`config.mk`:
```
export PLATFORM = ihp-sg13g2
export DESIGN_NAME = shift_arbiter
export DESIGN_NICKNAME = d
export VERILOG_FILES = /design/src/rtl/shift_arb_pkg.sv /design/src/rtl/rr_arbiter2.sv /design/src/rtl/shift_arbiter.sv
export SDC_FILE = /design/constraint.sdc
export NUM_CORES = 1
export LEC_CHECK = 0
export ABC_AREA = 1
export BUFFER_PORTS_ARGS = -buffer_cell sg13g2_buf_2
export CAP_MARGIN = 10
export CORE_UTILIZATION = 40
export CTS_BUF_LIST = sg13g2_buf_4
export DETAILED_ROUTE_END_ITERATION = 10
export HOLD_SLACK_MARGIN = 0.05
export PLACE_DENSITY = 0.66
export SLEW_MARGIN = 20
export SYNTH_ARGS = -nofsm -noshare
export SYNTH_HDL_FRONTEND = slang
export SYNTH_SLANG_ARGS = --single-unit
```
`constraint.sdc`:
```
create_clock -name clk -period 2.9 [get_ports clk]
set_input_delay 0.435 -clock clk [delete_from_list [all_inputs] [get_ports clk]]
set_output_delay 0.435 -clock clk [all_outputs]
set_load 0.03 [all_outputs]
```
`src/rtl/shift_arb_pkg.sv`:
```
// Shared definitions for shift_arbiter: FSM state encoding, peripheral
// register-select codes and default timing parameters.
package shift_arb_pkg;

    // One state per bus phase of a peripheral job.
    typedef enum logic [2:0] {
        ST_IDLE    = 3'd0,
        ST_WR_INFO = 3'd1,
        ST_WR_ORIG = 3'd2,
        ST_KICK    = 3'd3,
        ST_WAIT    = 3'd4,
        ST_RD_RES  = 3'd5,
        ST_DONE    = 3'd6
    } state_t;

    // Peripheral register map.
    localparam logic [1:0] REG_INFO   = 2'b00;
    localparam logic [1:0] REG_ORIG   = 2'b01;
    localparam logic [1:0] REG_RESULT = 2'b10;
    localparam logic [1:0] REG_KICK   = 2'b11;

    // Default WAIT length: 15 worst-case shifts plus margin.
    localparam int WAIT_CYC_DEF = 18;
    localparam int CNT_W_DEF    = 5;

endpackage

```
`src/rtl/rr_arbiter2.sv`:
```
// Two-request round-robin arbiter. Grant is combinational and one-hot;
// the last-served pointer moves only when the grant is accepted.
module rr_arbiter2 (
    input  logic       clk,
    input  logic       reset,
    input  logic [1:0] req,
    input  logic       accept,
    output logic [1:0] gnt
);

    // 0: port 0 served last, 1: port 1 served last.
    logic last_q;

    // Grant the lone requester, or on a tie the port not served last.
    // NOTE: every signal written in always_comb gets a default first so no latch is inferred.
    always_comb begin
        gnt = 2'b00;
        if (req == 2'b11) begin
            gnt = last_q ? 2'b01 : 2'b10;
        end else begin
            gnt = req;
        end
    end

    // Remember which port was granted; reset as if port 1 went last so port 0 wins the first tie.
    // NOTE: async reset in the sensitivity list, and sequential state uses non-blocking assignments only.
    always_ff @(posedge clk or posedge reset) begin
        if (reset) begin
            last_q <= 1'b1;
        end else if (accept && (gnt != 2'b00)) begin
            last_q <= gnt[1];
        end
    end

endmodule

```
`src/rtl/shift_arbiter.sv`:
```
// shift_arbiter: shares the memory-mapped shift peripheral between two
// requesters. Each job runs WR_INFO, WR_ORIG, KICK, WAIT, RD_RES, DONE on
// the peripheral bus and returns the result with a one-cycle done pulse.
// Optional build macro SHIFT_ARB_STATS_EN adds per-port 16-bit job counters
// (jobs0_cnt/jobs1_cnt).
module shift_arbiter
    import shift_arb_pkg::*;
#(
    parameter int WAIT_CYC = WAIT_CYC_DEF,
    parameter int CNT_W    = CNT_W_DEF
) (
    input  logic        clk,
    input  logic        reset,
    input  logic        req0,
    input  logic        req1,
    input  logic [15:0] info0,
    input  logic [15:0] info1,
    input  logic [15:0] val0,
    input  logic [15:0] val1,
    output logic        done0,
    output logic        done1,
    output logic [15:0] rsp_data,
    output logic        busy,
    output logic [1:0]  sh_reg_sel,
    output logic [15:0] sh_wdata,
    output logic        sh_cs,
    output logic        sh_we,
    input  logic [15:0] sh_rdata
`ifdef SHIFT_ARB_STATS_EN
    ,
    output logic [15:0] jobs0_cnt,
    output logic [15:0] jobs1_cnt
`endif
);

    state_t             state_q;
    logic               port_q;     // granted port of the job in flight
    logic [15:0]        val_q;      // operand latched at grant
    logic [CNT_W-1:0]   cnt_q;      // WAIT down-counter
    logic               cs_q;
    logic               we_q;
    logic [1:0]         sel_q;
    logic [15:0]        wdata_q;
    logic [15:0]        rsp_q;
    logic               done0_q;
    logic               done1_q;
    logic               busy_q;

    logic [1:0]         gnt;
    logic               accept;

    assign accept = (state_q == ST_IDLE) && (req0 || req1);

    rr_arbiter2 u_rr (
        .clk    (clk),
        .reset  (reset),
        .req    ({req1, req0}),
        .accept (accept),
        .gnt    (gnt)
    );

    // Job FSM: each arm picks the next state and registers the bus/handshake outputs for it.
    always_ff @(posedge clk or posedge reset) begin
        if (reset) begin
            state_q <= ST_IDLE;
            port_q  <= 1'b0;
            val_q   <= '0;
            cnt_q   <= '0;
            cs_q    <= 1'b0;
            we_q    <= 1'b0;
            sel_q   <= REG_RESULT;
            wdata_q <= '0;
            rsp_q   <= '0;
            done0_q <= 1'b0;
            done1_q <= 1'b0;
            busy_q  <= 1'b0;
        end else begin
            done0_q <= 1'b0;
            done1_q <= 1'b0;
            case (state_q)
                ST_IDLE: begin
                    if (accept) begin
                        port_q  <= gnt[1];
                        val_q   <= gnt[1] ? val1 : val0;
                        wdata_q <= gnt[1] ? info1 : info0;
                        cs_q    <= 1'b1;
                        we_q    <= 1'b1;
                        sel_q   <= REG_INFO;
                        busy_q  <= 1'b1;
                        state_q <= ST_WR_INFO;
                    end
                end
                ST_WR_INFO: begin
                    sel_q   <= REG_ORIG;
                    wdata_q <= val_q;
                    state_q <= ST_WR_ORIG;
                end
                ST_WR_ORIG: begin
                    we_q    <= 1'b0;
                    sel_q   <= REG_KICK;
                    cnt_q   <= CNT_W'(WAIT_CYC - 1);
                    state_q <= ST_KICK;
                end
                ST_KICK: begin
                    // cs stays high: the peripheral holds its last decode while deselected.
                    sel_q   <= REG_RESULT;
                    state_q <= ST_WAIT;
                end
                ST_WAIT: begin
                    if (cnt_q == '0) begin
                        state_q <= ST_RD_RES;
                    end else begin
                        cnt_q <= cnt_q - 1'b1;
                    end
                end
                ST_RD_RES: begin
                    rsp_q   <= sh_rdata;
                    cs_q    <= 1'b0;
                    done0_q <= ~port_q;
                    done1_q <= port_q;
                    state_q <= ST_DONE;
                end
                ST_DONE: begin
                    busy_q  <= 1'b0;
                    state_q <= ST_IDLE;
                end
                default: begin
                    cs_q    <= 1'b0;
                    we_q    <= 1'b0;
                    sel_q   <= REG_RESULT;
                    busy_q  <= 1'b0;
                    state_q <= ST_IDLE;
                end
            endcase
        end
    end

    assign done0      = done0_q;
    assign done1      = done1_q;
    assign rsp_data   = rsp_q;
    assign busy       = busy_q;
    assign sh_reg_sel = sel_q;
    assign sh_wdata   = wdata_q;
    assign sh_cs      = cs_q;
    assign sh_we      = we_q;

`ifdef SHIFT_ARB_STATS_EN
    logic [15:0] jobs0_q;
    logic [15:0] jobs1_q;

    // Count completed jobs per port; bumps on the edge that raises the done pulse, wraps naturally.
    always_ff @(posedge clk or posedge reset) begin
        if (reset) begin
            jobs0_q <= '0;
            jobs1_q <= '0;
        end else if (state_q == ST_RD_RES) begin
            if (port_q) begin
                jobs1_q <= jobs1_q + 16'd1;
            end else begin
                jobs0_q <= jobs0_q + 16'd1;
            end
        end
    end

    assign jobs0_cnt = jobs0_q;
    assign jobs1_cnt = jobs1_q;
`endif

endmodule

```
==> results.tsv, run 1 <==
stage	metric	value	unit
outcome	status	complete, but fails checks	
outcome	failing checks	fanout limit	
die	# Taps	0	
logic_synthesis	syn avg cell area	15.1	sq um
worst_setup_path	Critical Path Start Type	flop	
drt	Via Count	3069	
timing	Fmax	750	MHz
logic_synthesis	Synth Flop Type	dfrbpq_1	
power_and_ir_drop	sw frac	31.3	%
drt	Metal4 Wirelength	244	microns
logic_synthesis	Seq/Total Area, Yosys	52.7	%
logic_synthesis	Post-Syn Instances	401	
logic_synthesis	Syn. warnings	1	
placed_design	Final HPWL DP	11.1	mm
timing	Final min period	1.33	ns
clock_network	# resized after CTS	0	
power_and_ir_drop	P_int	0.00260	W
placed_design	Final GP Congestion	0.545	
clock_network	clk slew on worst S/H paths	0.04	ns
drt	DR iter-0 viols	139	
drt	Metal3 routed WL	6.11	mm
placed_design	Placed Area	0.00728	sq mm
timing	final setup fails	0	
cells_and_area	commonest cells after routing, fill and taps aside	125 x nand2_1, 123 x buf_2, 65 x dfrbpq_1, 59 x inv_1, 56 x nand3_1	
timing	Final Cycle Share	46.0	%
cells_and_area	design area	0.00761	sq mm
global_route	grt total ovfl	0	
drt	Max Used Layer	Metal4	
timing	Fin. Hold Viols	0	
worst_hold_path	Hold WC Path Type	reg -> reg	
worst_setup_path	Req. time, crit path	3.07	ns
logic_synthesis	Netlist cell types	20	
timing	max-slew violation count	0	
drt	WL final	13.5	mm
drt	via-per-instance ratio	5.33	
power_and_ir_drop	Logic pwr share	36.0	%
die	Starting Density	40.8	%
clock_network	Max Root-Sink Buffers	2	
logic_synthesis	Synth Cell Area	0.00605	sq mm
clock_network	clk root buf	buf_4	
power_and_ir_drop	Power Density	497	mW/mm^2
power_and_ir_drop	leakage power	480	nW
cells_and_area	Area Growth Syn to Fin	25.9	%
die	Die Ht	158	microns
logic_synthesis	Synth top area share	52.7	%
cells_and_area	Final Core Density	51.4	%
clock_network	CTS tree	built	
clock_network	hold_buf cts	0	
worst_setup_path	WP data arrival	1.50	ns
logic_synthesis	Area contributors post-synth	dfrbpq_1 53%, nand2_1 15%, nand3_1 8.4%, mux2_1 4.8%, inv_1 4.0%	
worst_setup_path	WS Path Type	reg -> reg	
power_and_ir_drop	power share of the sequential group	52.0	%
drt	WL/cell	23.4	microns
drt	First-pass DRT Iterations	4	
job	max_cap viols	0	
clock_network	clock latency on the worst-skew pair	0.29	ns
logic_synthesis	biggest area consumer among synthesized cells	dfrbpq_1	
power_and_ir_drop	Psw	0.00119	W
timing	RSZ-0062 raised after global routing	no	
global_route	GRT Total Usage	7.41	%
timing	Worst Max-Slew Pin Slew	0.293	ns
clock_network	Post-CTS Setup Bufs	0	
worst_setup_path	Critical Path Fanout Max	8	
die	num rows	32	
cells_and_area	commonest non-fill, non-tap cell in the layout	nand2_1	
timing	sum of negative setup slack	0	ns
global_route	pin count of the biggest net entering global routing	17	
timing	clk_skew	0.00777	ns
placed_design	IO buf count	122	
drt	ANT nets after route	0	
cells_and_area	ANT cells	0	
cells_and_area	fraction of layout cells with a size suffix above 1	25.3	%
drt	DRT Metal2 WL	7.11	mm
clock_network	Sink Count	65	
placed_design	Inst Count DP	544	
cells_and_area	final std cells w/o fill	576	
power_and_ir_drop	peak supply drop	9.72	mV
die	Core Box Area	0.0148	sq mm
global_route	vias in the first global route	3298	
die	# IOs	123	
logic_synthesis	Mapped Nets	485	
die	Die X	158	microns
global_route	initial antenna violation count	0	
die	die area	0.0249	sq mm
clock_network	number of buffers created by CTS	17	
timing	relative slew slack	88.3	%
drt	DRC violations left	0	
logic_synthesis	Yosys reg bits	65	
clock_network	CTS H-tree depth	4	
cells_and_area	# nets final	647	
worst_setup_path	Reg2Reg Setup Slack	1.57	ns
global_route	first-pass GRT wire length	20.6	mm
timing	max-fanout violation count	1	
power_and_ir_drop	Clock Power Share	12.0	%
worst_setup_path	crit path capture type	flop	
timing	minimum hold slack	0.290	ns
-- power by group through the flow --
stage	logic [W]	clock network (W)	registers, W
4_1_cts	0.00138	0.000467	0.00197
3_5_place_dp	0.00137	0	0.00199
6_report	0.00136	0.000454	0.00197
5_1_grt	0.00152	0.000507	0.00200
3_3_place_gp	0.00135	0	0.00197
2_1_floorplan	0.000735	0	0.00216
-- layer usage --
metal	track usage, %	vias to the layer above
Metal1	-	1669
Metal5	0	-
Metal2	18.1	1348
Metal4	0	0
Metal3	12.2	52
-- flip-flops by register name (all words and copies together), names as in the netlist --
name and count:
val_q 16, busy 1, state_q 3, sh_reg_sel 2, rsp_data 16, done1 1, sh_wdata 16, port_q 1
sh_we 1, done0 1, u_rr.last_q 1, sh_cs 1, cnt_q 5
-- critical path, cell delays in order, from the launching register on --
cell and delay (ns):
dfrbpq_1 0.17, inv_1 0.06, nand2_1 0.13, nand2_1 0.18
buf_2 0.17, buf_1 0.13, buf_1 0.17, nand2_1 0.08
nand3_1 0.05, nand2_1 0.06, nand2_1 0.04
-- cell usage after synthesis, types with 2 or more instances --
library cell  instances
buf_2                 5
a21o_1                3
a21oi_1               2
mux2_1               16
buf_1                12
nor3_1               19
nand3b_1             16
nand3_1              56
nor2_1                6
buf_4                 2
nand2b_1             16
o21ai_1               4
dfrbpq_1             65
inv_2                 2
nor2b_1               4
nand2_1             125
nor2_2                2
inv_1                44
-- cell families (layout without fill, tap and decap cells) --
| logic type | Yosys count | count (layout) | share of synthesized area, % |
|---|---|---|---|
| simple gates | 245 | 245 | 33.9 |
| compound gates | 10 | 10 | 1.77 |
| buf+inv | 65 | 240 | 6.87 |
| flops | 65 | 65 | 52.7 |
| mux | 16 | 16 | 4.80 |
-- layout make-up --
type | count | area, sq um
Clock buffer | 17 | 247
Clock inverter | 15 | 81.6
Fill cell | 921 | 7190
Inverter | 46 | 254
Multi-Input combinational cell | 271 | 2450
Sequential cell | 65 | 3180
Timing Repair Buffer | 162 | 1400
-- path summary, 6_finish.rpt --
kind / from / to / cells past startpoint
worst max-delay path: u_rr.last_q / sh_wdata[4] / 10
worst min-delay path: port_q / done0 / 1
worst max register to register: u_rr.last_q / sh_wdata[4] / 10
worst min register to register: port_q / done0 / 1
max in group asynchronous: reset / sh_wdata[5] / 5
min in group asynchronous: reset / rsp_data[0] / 2
-- metrics by stage --
| step | setup WS, ns | total power, W |
|---|---|---|
| after global routing | 1.42 | 0.00403 |
| after floorplan | 1.12 | 0.00290 |
| final | 1.57 | 0.00379 |
| after CTS | 1.54 | 0.00382 |
| after global placement | 1.41 | 0.00332 |
| after detailed placement | 1.32 | 0.00336 |
Note: power is estimated with default switching activity, not from simulation.
==> run 2, diff against run 1 <==
ABC_AREA = 0   (was 1)
PLACE_DENSITY = 0.65   (was 0.66)
clock period = 1.4 ns   (was 2.9 ns; I/O delays follow)
==> run 2 against run 1 <==
Compared with the run above: the flow still finishes with violations (fanout limit); setup slack got worse by 1.4 ns; die area rose by 3.9%; worst hold slack got worse by 0.17 ns.
==> results.tsv, run 2 <==
stage	metric	value	unit	change
logic_synthesis	Seq/Total Area, Yosys	50.2	%	was 52.7%
drt	via-per-instance ratio	6.26		was 5.33
logic_synthesis	Netlist cell types	28		was 20
global_route	GRT Total Usage	8.29	%	was 7.41%
power_and_ir_drop	leakage power	490	nW	was 480 nW
cells_and_area	ANT cells	0		unchanged
cells_and_area	commonest non-fill, non-tap cell in the layout	buf_2		was nand2_1
worst_setup_path	WP data arrival	1.37	ns	was 1.50 ns
die	Die X	161	microns	was 158 microns
timing	Final min period	1.20	ns	was 1.33 ns
outcome	failing checks	fanout limit		unchanged
worst_setup_path	Req. time, crit path	1.57	ns	was 3.07 ns
global_route	vias in the first global route	3568		was 3,298
worst_setup_path	Critical Path Fanout Max	8		unchanged
global_route	first-pass GRT wire length	24.3	mm	was 20.6 mm
logic_synthesis	syn avg cell area	17.1	sq um	was 15.1 sq um
die	# Taps	0		unchanged
logic_synthesis	Syn. warnings	1		unchanged
die	die area	0.0259	sq mm	was 0.0249 sq mm
timing	max-slew violation count	0		unchanged
worst_setup_path	WS Path Type	reg -> reg		unchanged
timing	Fmax	834	MHz	was 750 MHz
cells_and_area	fraction of layout cells with a size suffix above 1	27.5	%	was 25.3%
drt	Max Used Layer	Metal5		was Metal4
power_and_ir_drop	peak supply drop	11.0	mV	was 9.72 mV
clock_network	number of buffers created by CTS	17		unchanged
clock_network	clk root buf	buf_4		unchanged
logic_synthesis	count leader, synth	nand4_1		was nand2_1
die	# IOs	123		unchanged
timing	final setup fails	0		unchanged
logic_synthesis	main combinational cell family by area after synthesis	simple AND/OR/NAND/NOR gates		unchanged
global_route	pin count of the biggest net entering global routing	17		unchanged
logic_synthesis	Simple-Gate Fraction of Synth Area	27.3	%	was 33.9%
drt	First-pass DRT Iterations	4		unchanged
logic_synthesis	top post-synthesis cells by count	68 x nand4_1, 65 x dfrbpq_1, 40 x inv_1, 28 x o21ai_1, 22 x nand3_1		was 125 x nand2_1, 65 x dfrbpq_1, 56 x nand3_1, 44 x inv_1, 19 x nor3_1
power_and_ir_drop	Power Density	1030	mW/mm^2	was 497 mW/mm^2
worst_hold_path	Hold WC Path Type	in -> reg		was reg -> reg
drt	DRC violations left	0		unchanged
outcome	status	complete, but fails checks		unchanged
worst_setup_path	Critical Path Start Type	flop		unchanged
logic_synthesis	Yosys reg bits	65		unchanged
power_and_ir_drop	Psw	0.00261	W	was 0.00119 W
cells_and_area	Final Core Density	52.2	%	was 51.4%
die	Die Ht	161	microns	was 158 microns
drt	WL/cell	28.7	microns	was 23.4 microns
logic_synthesis	biggest area consumer among synthesized cells	dfrbpq_1		unchanged
clock_network	CTS H-tree depth	4		unchanged
clock_network	Max Root-Sink Buffers	2		unchanged
placed_design	Final GP Congestion	0.540		was 0.545
clock_network	# resized after CTS	0		unchanged
power_and_ir_drop	sw frac	32.1	%	was 31.3%
logic_synthesis	Area contributors post-synth	dfrbpq_1 50%, nand4_1 12%, mux2_1 4.6%, o21ai_1 4.0%, and4_1 3.7%		was dfrbpq_1 53%, nand2_1 15%, nand3_1 8.4%, mux2_1 4.8%, inv_1 4.0%
cells_and_area	# nets final	623		was 647
placed_design	IO buf count	122		unchanged
cells_and_area	total area of sequential cells	0.00318	sq mm	unchanged
job	max_cap viols	0		unchanged
logic_synthesis	post-synthesis mux area share	4.57	%	was 4.80%
timing	sum of negative setup slack	0	ns	unchanged
logic_synthesis	Post-Syn Instances	372		was 401
logic_synthesis	Synth top area share	50.2	%	was 52.7%
drt	Metal3 routed WL	6.83	mm	was 6.11 mm
logic_synthesis	Mapped Nets	456		was 485
cells_and_area	commonest cells after routing, fill and taps aside	129 x buf_2, 68 x nand4_1, 65 x dfrbpq_1, 56 x buf_1, 54 x inv_1		was 125 x nand2_1, 123 x buf_2, 65 x dfrbpq_1, 59 x inv_1, 56 x nand3_1
cells_and_area	fillers	900		was 921
timing	relative slew slack	86.8	%	was 88.3%
worst_setup_path	crit path capture type	flop		unchanged
global_route	grt total ovfl	0		unchanged
power_and_ir_drop	Clock Power Share	11.4	%	was 12.0%
power_and_ir_drop	P_int	0.00552	W	was 0.00260 W
clock_network	clock latency on the worst-skew pair	0.28	ns	was 0.29 ns
timing	max-fanout violation count	1		unchanged
clock_network	CTS tree	built		unchanged
power_and_ir_drop	power share of the sequential group	50.4	%	was 52.0%
timing	RSZ-0062 raised after global routing	no		unchanged
die	Starting Density	41.9	%	was 40.8%
timing	clk_skew	0.00509	ns	was 0.00777 ns
die	num rows	32		unchanged
global_route	initial antenna violation count	0		unchanged
power_and_ir_drop	Logic pwr share	38.2	%	was 36.0%
drt	DR iter-0 viols	268		was 139
drt	ANT nets after route	0		unchanged
drt	Metal4 Wirelength	509	microns	was 244 microns
drt	DRT Metal2 WL	8.47	mm	was 7.11 mm
logic_synthesis	fraction of synthesized cell area in xor and xnor cells	0	%	unchanged
die	Core Box Area	0.0152	sq mm	was 0.0148 sq mm
drt	Via Count	3455		was 3,069
timing	Final Cycle Share	85.7	%	was 46.0%
clock_network	Post-CTS Setup Bufs	0		unchanged
clock_network	clk slew on worst S/H paths	0.04	ns	about the same
cells_and_area	Area Growth Syn to Fin	24.7	%	was 25.9%
logic_synthesis	Synth Flop Type	dfrbpq_1		unchanged
cells_and_area	multi-input logic area	0.00257	sq mm	was 0.00245 sq mm
logic_synthesis	post-synthesis compound-gate area fraction	8.57	%	was 1.77%
timing	Fin. Hold Viols	0		unchanged
timing	Worst Max-Slew Pin Slew	0.331	ns	was 0.293 ns
clock_network	hold_buf cts	0		unchanged
placed_design	Final HPWL DP	12.8	mm	was 11.1 mm
logic_synthesis	Synth Cell Area	0.00635	sq mm	was 0.00605 sq mm
drt	WL final	15.8	mm	was 13.5 mm
clock_network	Sink Count	65		unchanged
-- run 2: changes by cell type in the layout (fill, tap and decap cells not counted), moves of 6 or more --
cell      delta
o21ai_1     +24
nand2_1    -119
a21o_1      +15
nor3_1      -18
and4_1      +16
buf_1       +17
buf_2        +6
nand4_1     +68
nand2b_1     -9
nand3_1     -34
-- run 2: final cells by class --
class	count	share of cell area, %
Clock buffer	17	3.12
Clock inverter	15	1.03
Inverter	40	2.77
Multi-Input combinational cell	228	32.5
Sequential cell	65	40.2
Timing Repair Buffer	187	20.4
-- run 2: final timing paths --
kind                        startpoint            to  slack [ns]  cells past startpoint
hold / removal             sh_rdata[6]   rsp_data[6]        0.12                      2
setup / recovery            state_q[1]  sh_wdata[10]        0.20                      5
setup reg to reg            state_q[1]  sh_wdata[10]        0.20                      5
hold reg to reg                 port_q         done0        0.25                      1
max in group asynchronous        reset      val_q[1]        0.79                      4
min in group asynchronous        reset      cnt_q[1]        0.33                      3
-- run 2: through the flow --
stage                     total power (W)  setup WS, ns  hold WS [ns]  cell area [sq um]  cells
final                             0.00813         0.201         0.123               7920    552
after global routing              0.00861         0.115        0.0754               7920    552
after CTS                         0.00818         0.222         0.106               7920    552
after detailed placement          0.00723         0.234         0.242               7590    520
after global placement            0.00714         0.306         0.239               7590    520
after floorplan                   0.00619         0.419         0.232               6350    372
-- run 2: logic make-up after synthesis --
kind of cell / Yosys count
AO/OA/AOI/OAI: 52
AND/OR/NAND/NOR: 160
multiplexers: 16
buffers and inverters: 79
flip-flops: 65
-- run 2: per-layer routing --
| layer | vias up | track usage, % |
|---|---|---|
| Metal1 | 1759 | - |
| Metal2 | 1601 | 21.2 |
| Metal3 | 90 | 12.8 |
| Metal4 | 5 | 0.175 |
| Metal5 | - | 0 |
-- run 2: worst max-delay path, stage by stage (launching register included) --
cell and delay (ns):
dfrbpq_1 0.22, nor3_2 0.15, buf_1 0.20, buf_1 0.20, nand4_1 0.18, and4_1 0.14
-- run 2: power by group through the flow --
stage | clock network, W | logic, W | registers (W)
floorplan | 0 | 0.00172 | 0.00448
global placement | 0 | 0.00302 | 0.00412
detailed placement | 0 | 0.00310 | 0.00413
CTS | 0.000959 | 0.00311 | 0.00410
global route | 0.00105 | 0.00339 | 0.00418
finish | 0.000931 | 0.00311 | 0.00410
==> run 3, diff against run 2 <==
GPL_TIMING_DRIVEN = 0   (was unset)
REMOVE_ABC_BUFFERS = 1   (was unset)
==> run 3 against run 2 <==
Compared with the run above: the flow still finishes with violations (fanout limit); highest routed layer is now Metal4; critical endpoint is now sh_wdata[13]; critical path depth rose by 4; core utilization rose by 0.69 points; total power is 2.3% higher; largest cell class unchanged; final cell count increased by 0.72%.
==> results.tsv, run 3 (synthesis results as in run 2) <==
stage	metric	value	unit	change
drt	DRC violations left	0		unchanged
clock_network	clk root buf	buf_4		unchanged
clock_network	Max Root-Sink Buffers	2		unchanged
global_route	vias in the first global route	3642		was 3,568
drt	WL final	16.5	mm	was 15.8 mm
worst_setup_path	Critical Path Fanout Max	8		unchanged
worst_setup_path	Critical Path Start Type	input pin		was flop
global_route	pin count of the biggest net entering global routing	17		unchanged
drt	Max Used Layer	Metal4		was Metal5
drt	Via Count	3497		was 3,455
cells_and_area	commonest cells after routing, fill and taps aside	138 x buf_2, 68 x nand4_1, 65 x dfrbpq_1, 55 x inv_1, 43 x buf_1		was 129 x buf_2, 68 x nand4_1, 65 x dfrbpq_1, 56 x buf_1, 54 x inv_1
timing	max-fanout violation count	1		unchanged
placed_design	Inst Count DP	524		was 520
cells_and_area	final std cells w/o fill	556		was 552
worst_setup_path	Req. time, crit path	1.57	ns	about the same
worst_setup_path	CP Depth	9		was 5
timing	max-slew violation count	0		unchanged
die	num rows	32		unchanged
outcome	status	complete, but fails checks		unchanged
power_and_ir_drop	Pwr Total	0.00832	W	was 0.00813 W
worst_setup_path	CP top delay family	buffers and inverters		was simple AND/OR/NAND/NOR gates
timing	Fin. Hold Viols	0		unchanged
global_route	initial antenna violation count	0		unchanged
die	Starting Density	41.9	%	unchanged
timing	clk_skew	0.00512	ns	was 0.00509 ns
drt	Metal4 Wirelength	448	microns	was 509 microns
worst_setup_path	Crit-path slowest cell	buf_1		was dfrbpq_1
global_route	first-pass GRT wire length	25.2	mm	was 24.3 mm
timing	Fmax	745	MHz	was 834 MHz
power_and_ir_drop	Power Density	1040	mW/mm^2	was 1030 mW/mm^2
drt	DR iter-0 viols	240		was 268
cells_and_area	ANT cells	0		unchanged
worst_setup_path	WS Path Type	in -> reg		was reg -> reg
die	die area	0.0259	sq mm	unchanged
cells_and_area	commonest non-fill, non-tap cell in the layout	buf_2		unchanged
cells_and_area	# nets final	627		was 623
worst_setup_path	most frequent CP cell	buf_1		unchanged
worst_setup_path	worst path bufs/invs	6		was 2
clock_network	Sink Count	65		unchanged
job	max_cap viols	0		unchanged
clock_network	clk slew on worst S/H paths	0.04	ns	about the same
clock_network	clock latency on the worst-skew pair	0.28	ns	about the same
outcome	failing checks	fanout limit		unchanged
timing	final setup margin	0.0584	ns	was 0.201 ns
timing	final setup fails	0		unchanged
die	Die X	161	microns	unchanged
die	Die Ht	161	microns	unchanged
worst_setup_path	CP cell instances	buf_2, buf_1, buf_1, nand2b_1, buf_1, buf_2, buf_1, nand4_1, and4_1		was nor3_2, buf_1, buf_1, nand4_1, and4_1
die	Core Box Area	0.0152	sq mm	unchanged
timing	RSZ-0062 raised after global routing	no		unchanged
drt	First-pass DRT Iterations	4		unchanged
drt	ANT nets after route	0		unchanged
placed_design	Final HPWL DP	12.8	mm	about the same
power_and_ir_drop	leakage power	483	nW	was 490 nW
die	# IOs	123		unchanged
cells_and_area	Area Growth Syn to Fin	26.4	%	was 24.7%
timing	minimum hold slack	0.122	ns	was 0.123 ns
drt	via-per-instance ratio	6.29		was 6.26
clock_network	CTS tree	built		unchanged
placed_design	IO buf count	122		unchanged
worst_setup_path	Max stage delay on crit path	0.21	ns	was 0.22 ns
timing	relative slew slack	89.5	%	was 86.8%
clock_network	number of buffers created by CTS	17		unchanged
power_and_ir_drop	peak supply drop	13.2	mV	was 11.0 mV
cells_and_area	fraction of layout cells with a size suffix above 1	30.4	%	was 27.5%
worst_setup_path	Reg2Reg Depth	8		was 5
worst_setup_path	crit path capture type	flop		unchanged
drt	WL/cell	29.7	microns	was 28.7 microns
timing	Worst Max-Slew Pin Slew	0.263	ns	was 0.331 ns
drt	DRT Metal2 WL	7.82	mm	was 8.47 mm
timing	Final min period	1.34	ns	was 1.20 ns
placed_design	dpl ws	-0.272	ns	was 0.234 ns
worst_setup_path	WP data arrival	1.51	ns	was 1.37 ns
clock_network	CTS H-tree depth	4		unchanged
drt	Metal3 routed WL	8.23	mm	was 6.83 mm
worst_hold_path	Hold Crit Depth	2		unchanged
global_route	grt total ovfl	0		unchanged
die	# Taps	0		unchanged
worst_hold_path	Hold WC Path Type	in -> reg		unchanged
placed_design	Final GP Congestion	0.542		was 0.540
global_route	GRT Total Usage	8.69	%	was 8.29%
timing	Final Cycle Share	95.8	%	was 85.7%
==> run 3: cell count changes in the layout (fill, tap and decap cells not counted), sizes merged <==
cell,before,now
buf,204,208
==> run 3: per-layer routing <==
metal	up-vias	global-route usage, %
Metal2	1649	20.4
Metal3	80	14.8
Metal4	0	0.210
Metal5	-	0
Metal1	1768	-
==> run 3: layout make-up <==
class	count	area [sq um]
fill	905	7130
inverter	40	218
sequential	65	3180
timing repair buffer	191	1720
clock buffer	17	247
clock inverter	15	81.6
multi-input combinational	228	2570
==> run 3: final timing paths <==
path / startpoint / endpoint / slack, ns
worst max-delay path: req0 / sh_wdata[13] / 0.06
max in group asynchronous: reset / sh_wdata[2] / 0.50
worst min register to register: port_q / done0 / 0.25
min in group asynchronous: reset / sh_wdata[15] / 0.52
worst max register to register: state_q[2] / sh_wdata[0] / 0.09
worst min-delay path: sh_rdata[1] / rsp_data[1] / 0.12
==> run 3: worst reg2reg max path, delay by kind of cell (launching register included) <==
kind | cells | stage delay (ns)
buffers and inverters | 5 | 0.62
AND/OR/NAND/NOR | 3 | 0.40
flip-flops | 1 | 0.17
==> run 3: power by group <==
part	internal, W	switching [W]	total, W
Sequential	0.00373	0.000301	0.00403
Clock	0.000474	0.000479	0.000953
Combinational	0.00144	0.00190	0.00334
==> run 3: per-stage QoR <==
| step | area [sq um] | TNS [ns] | utilization, % |
|---|---|---|---|
| floorplan | 5970 | -27.92 | - |
| global placement | 7080 | -92.22 | 46.7 |
| detailed placement | 7580 | -7.60 | 50.0 |
| CTS | 7950 | 0 | 52.5 |
| global route | 8020 | 0 | 52.9 |
| finish | 8020 | 0 | 52.9 |
==> run 3: repair_timing <==
item / CTS / global route
hold buffers: 0 / 0
endpoints found under the setup margin: 46 / 51
setup buffers: 1 / 1
resized for setup: 15 / 23
pin swaps: 1 / 1
hold endpoints to repair: 0 / 0
cloned: 0 / 0
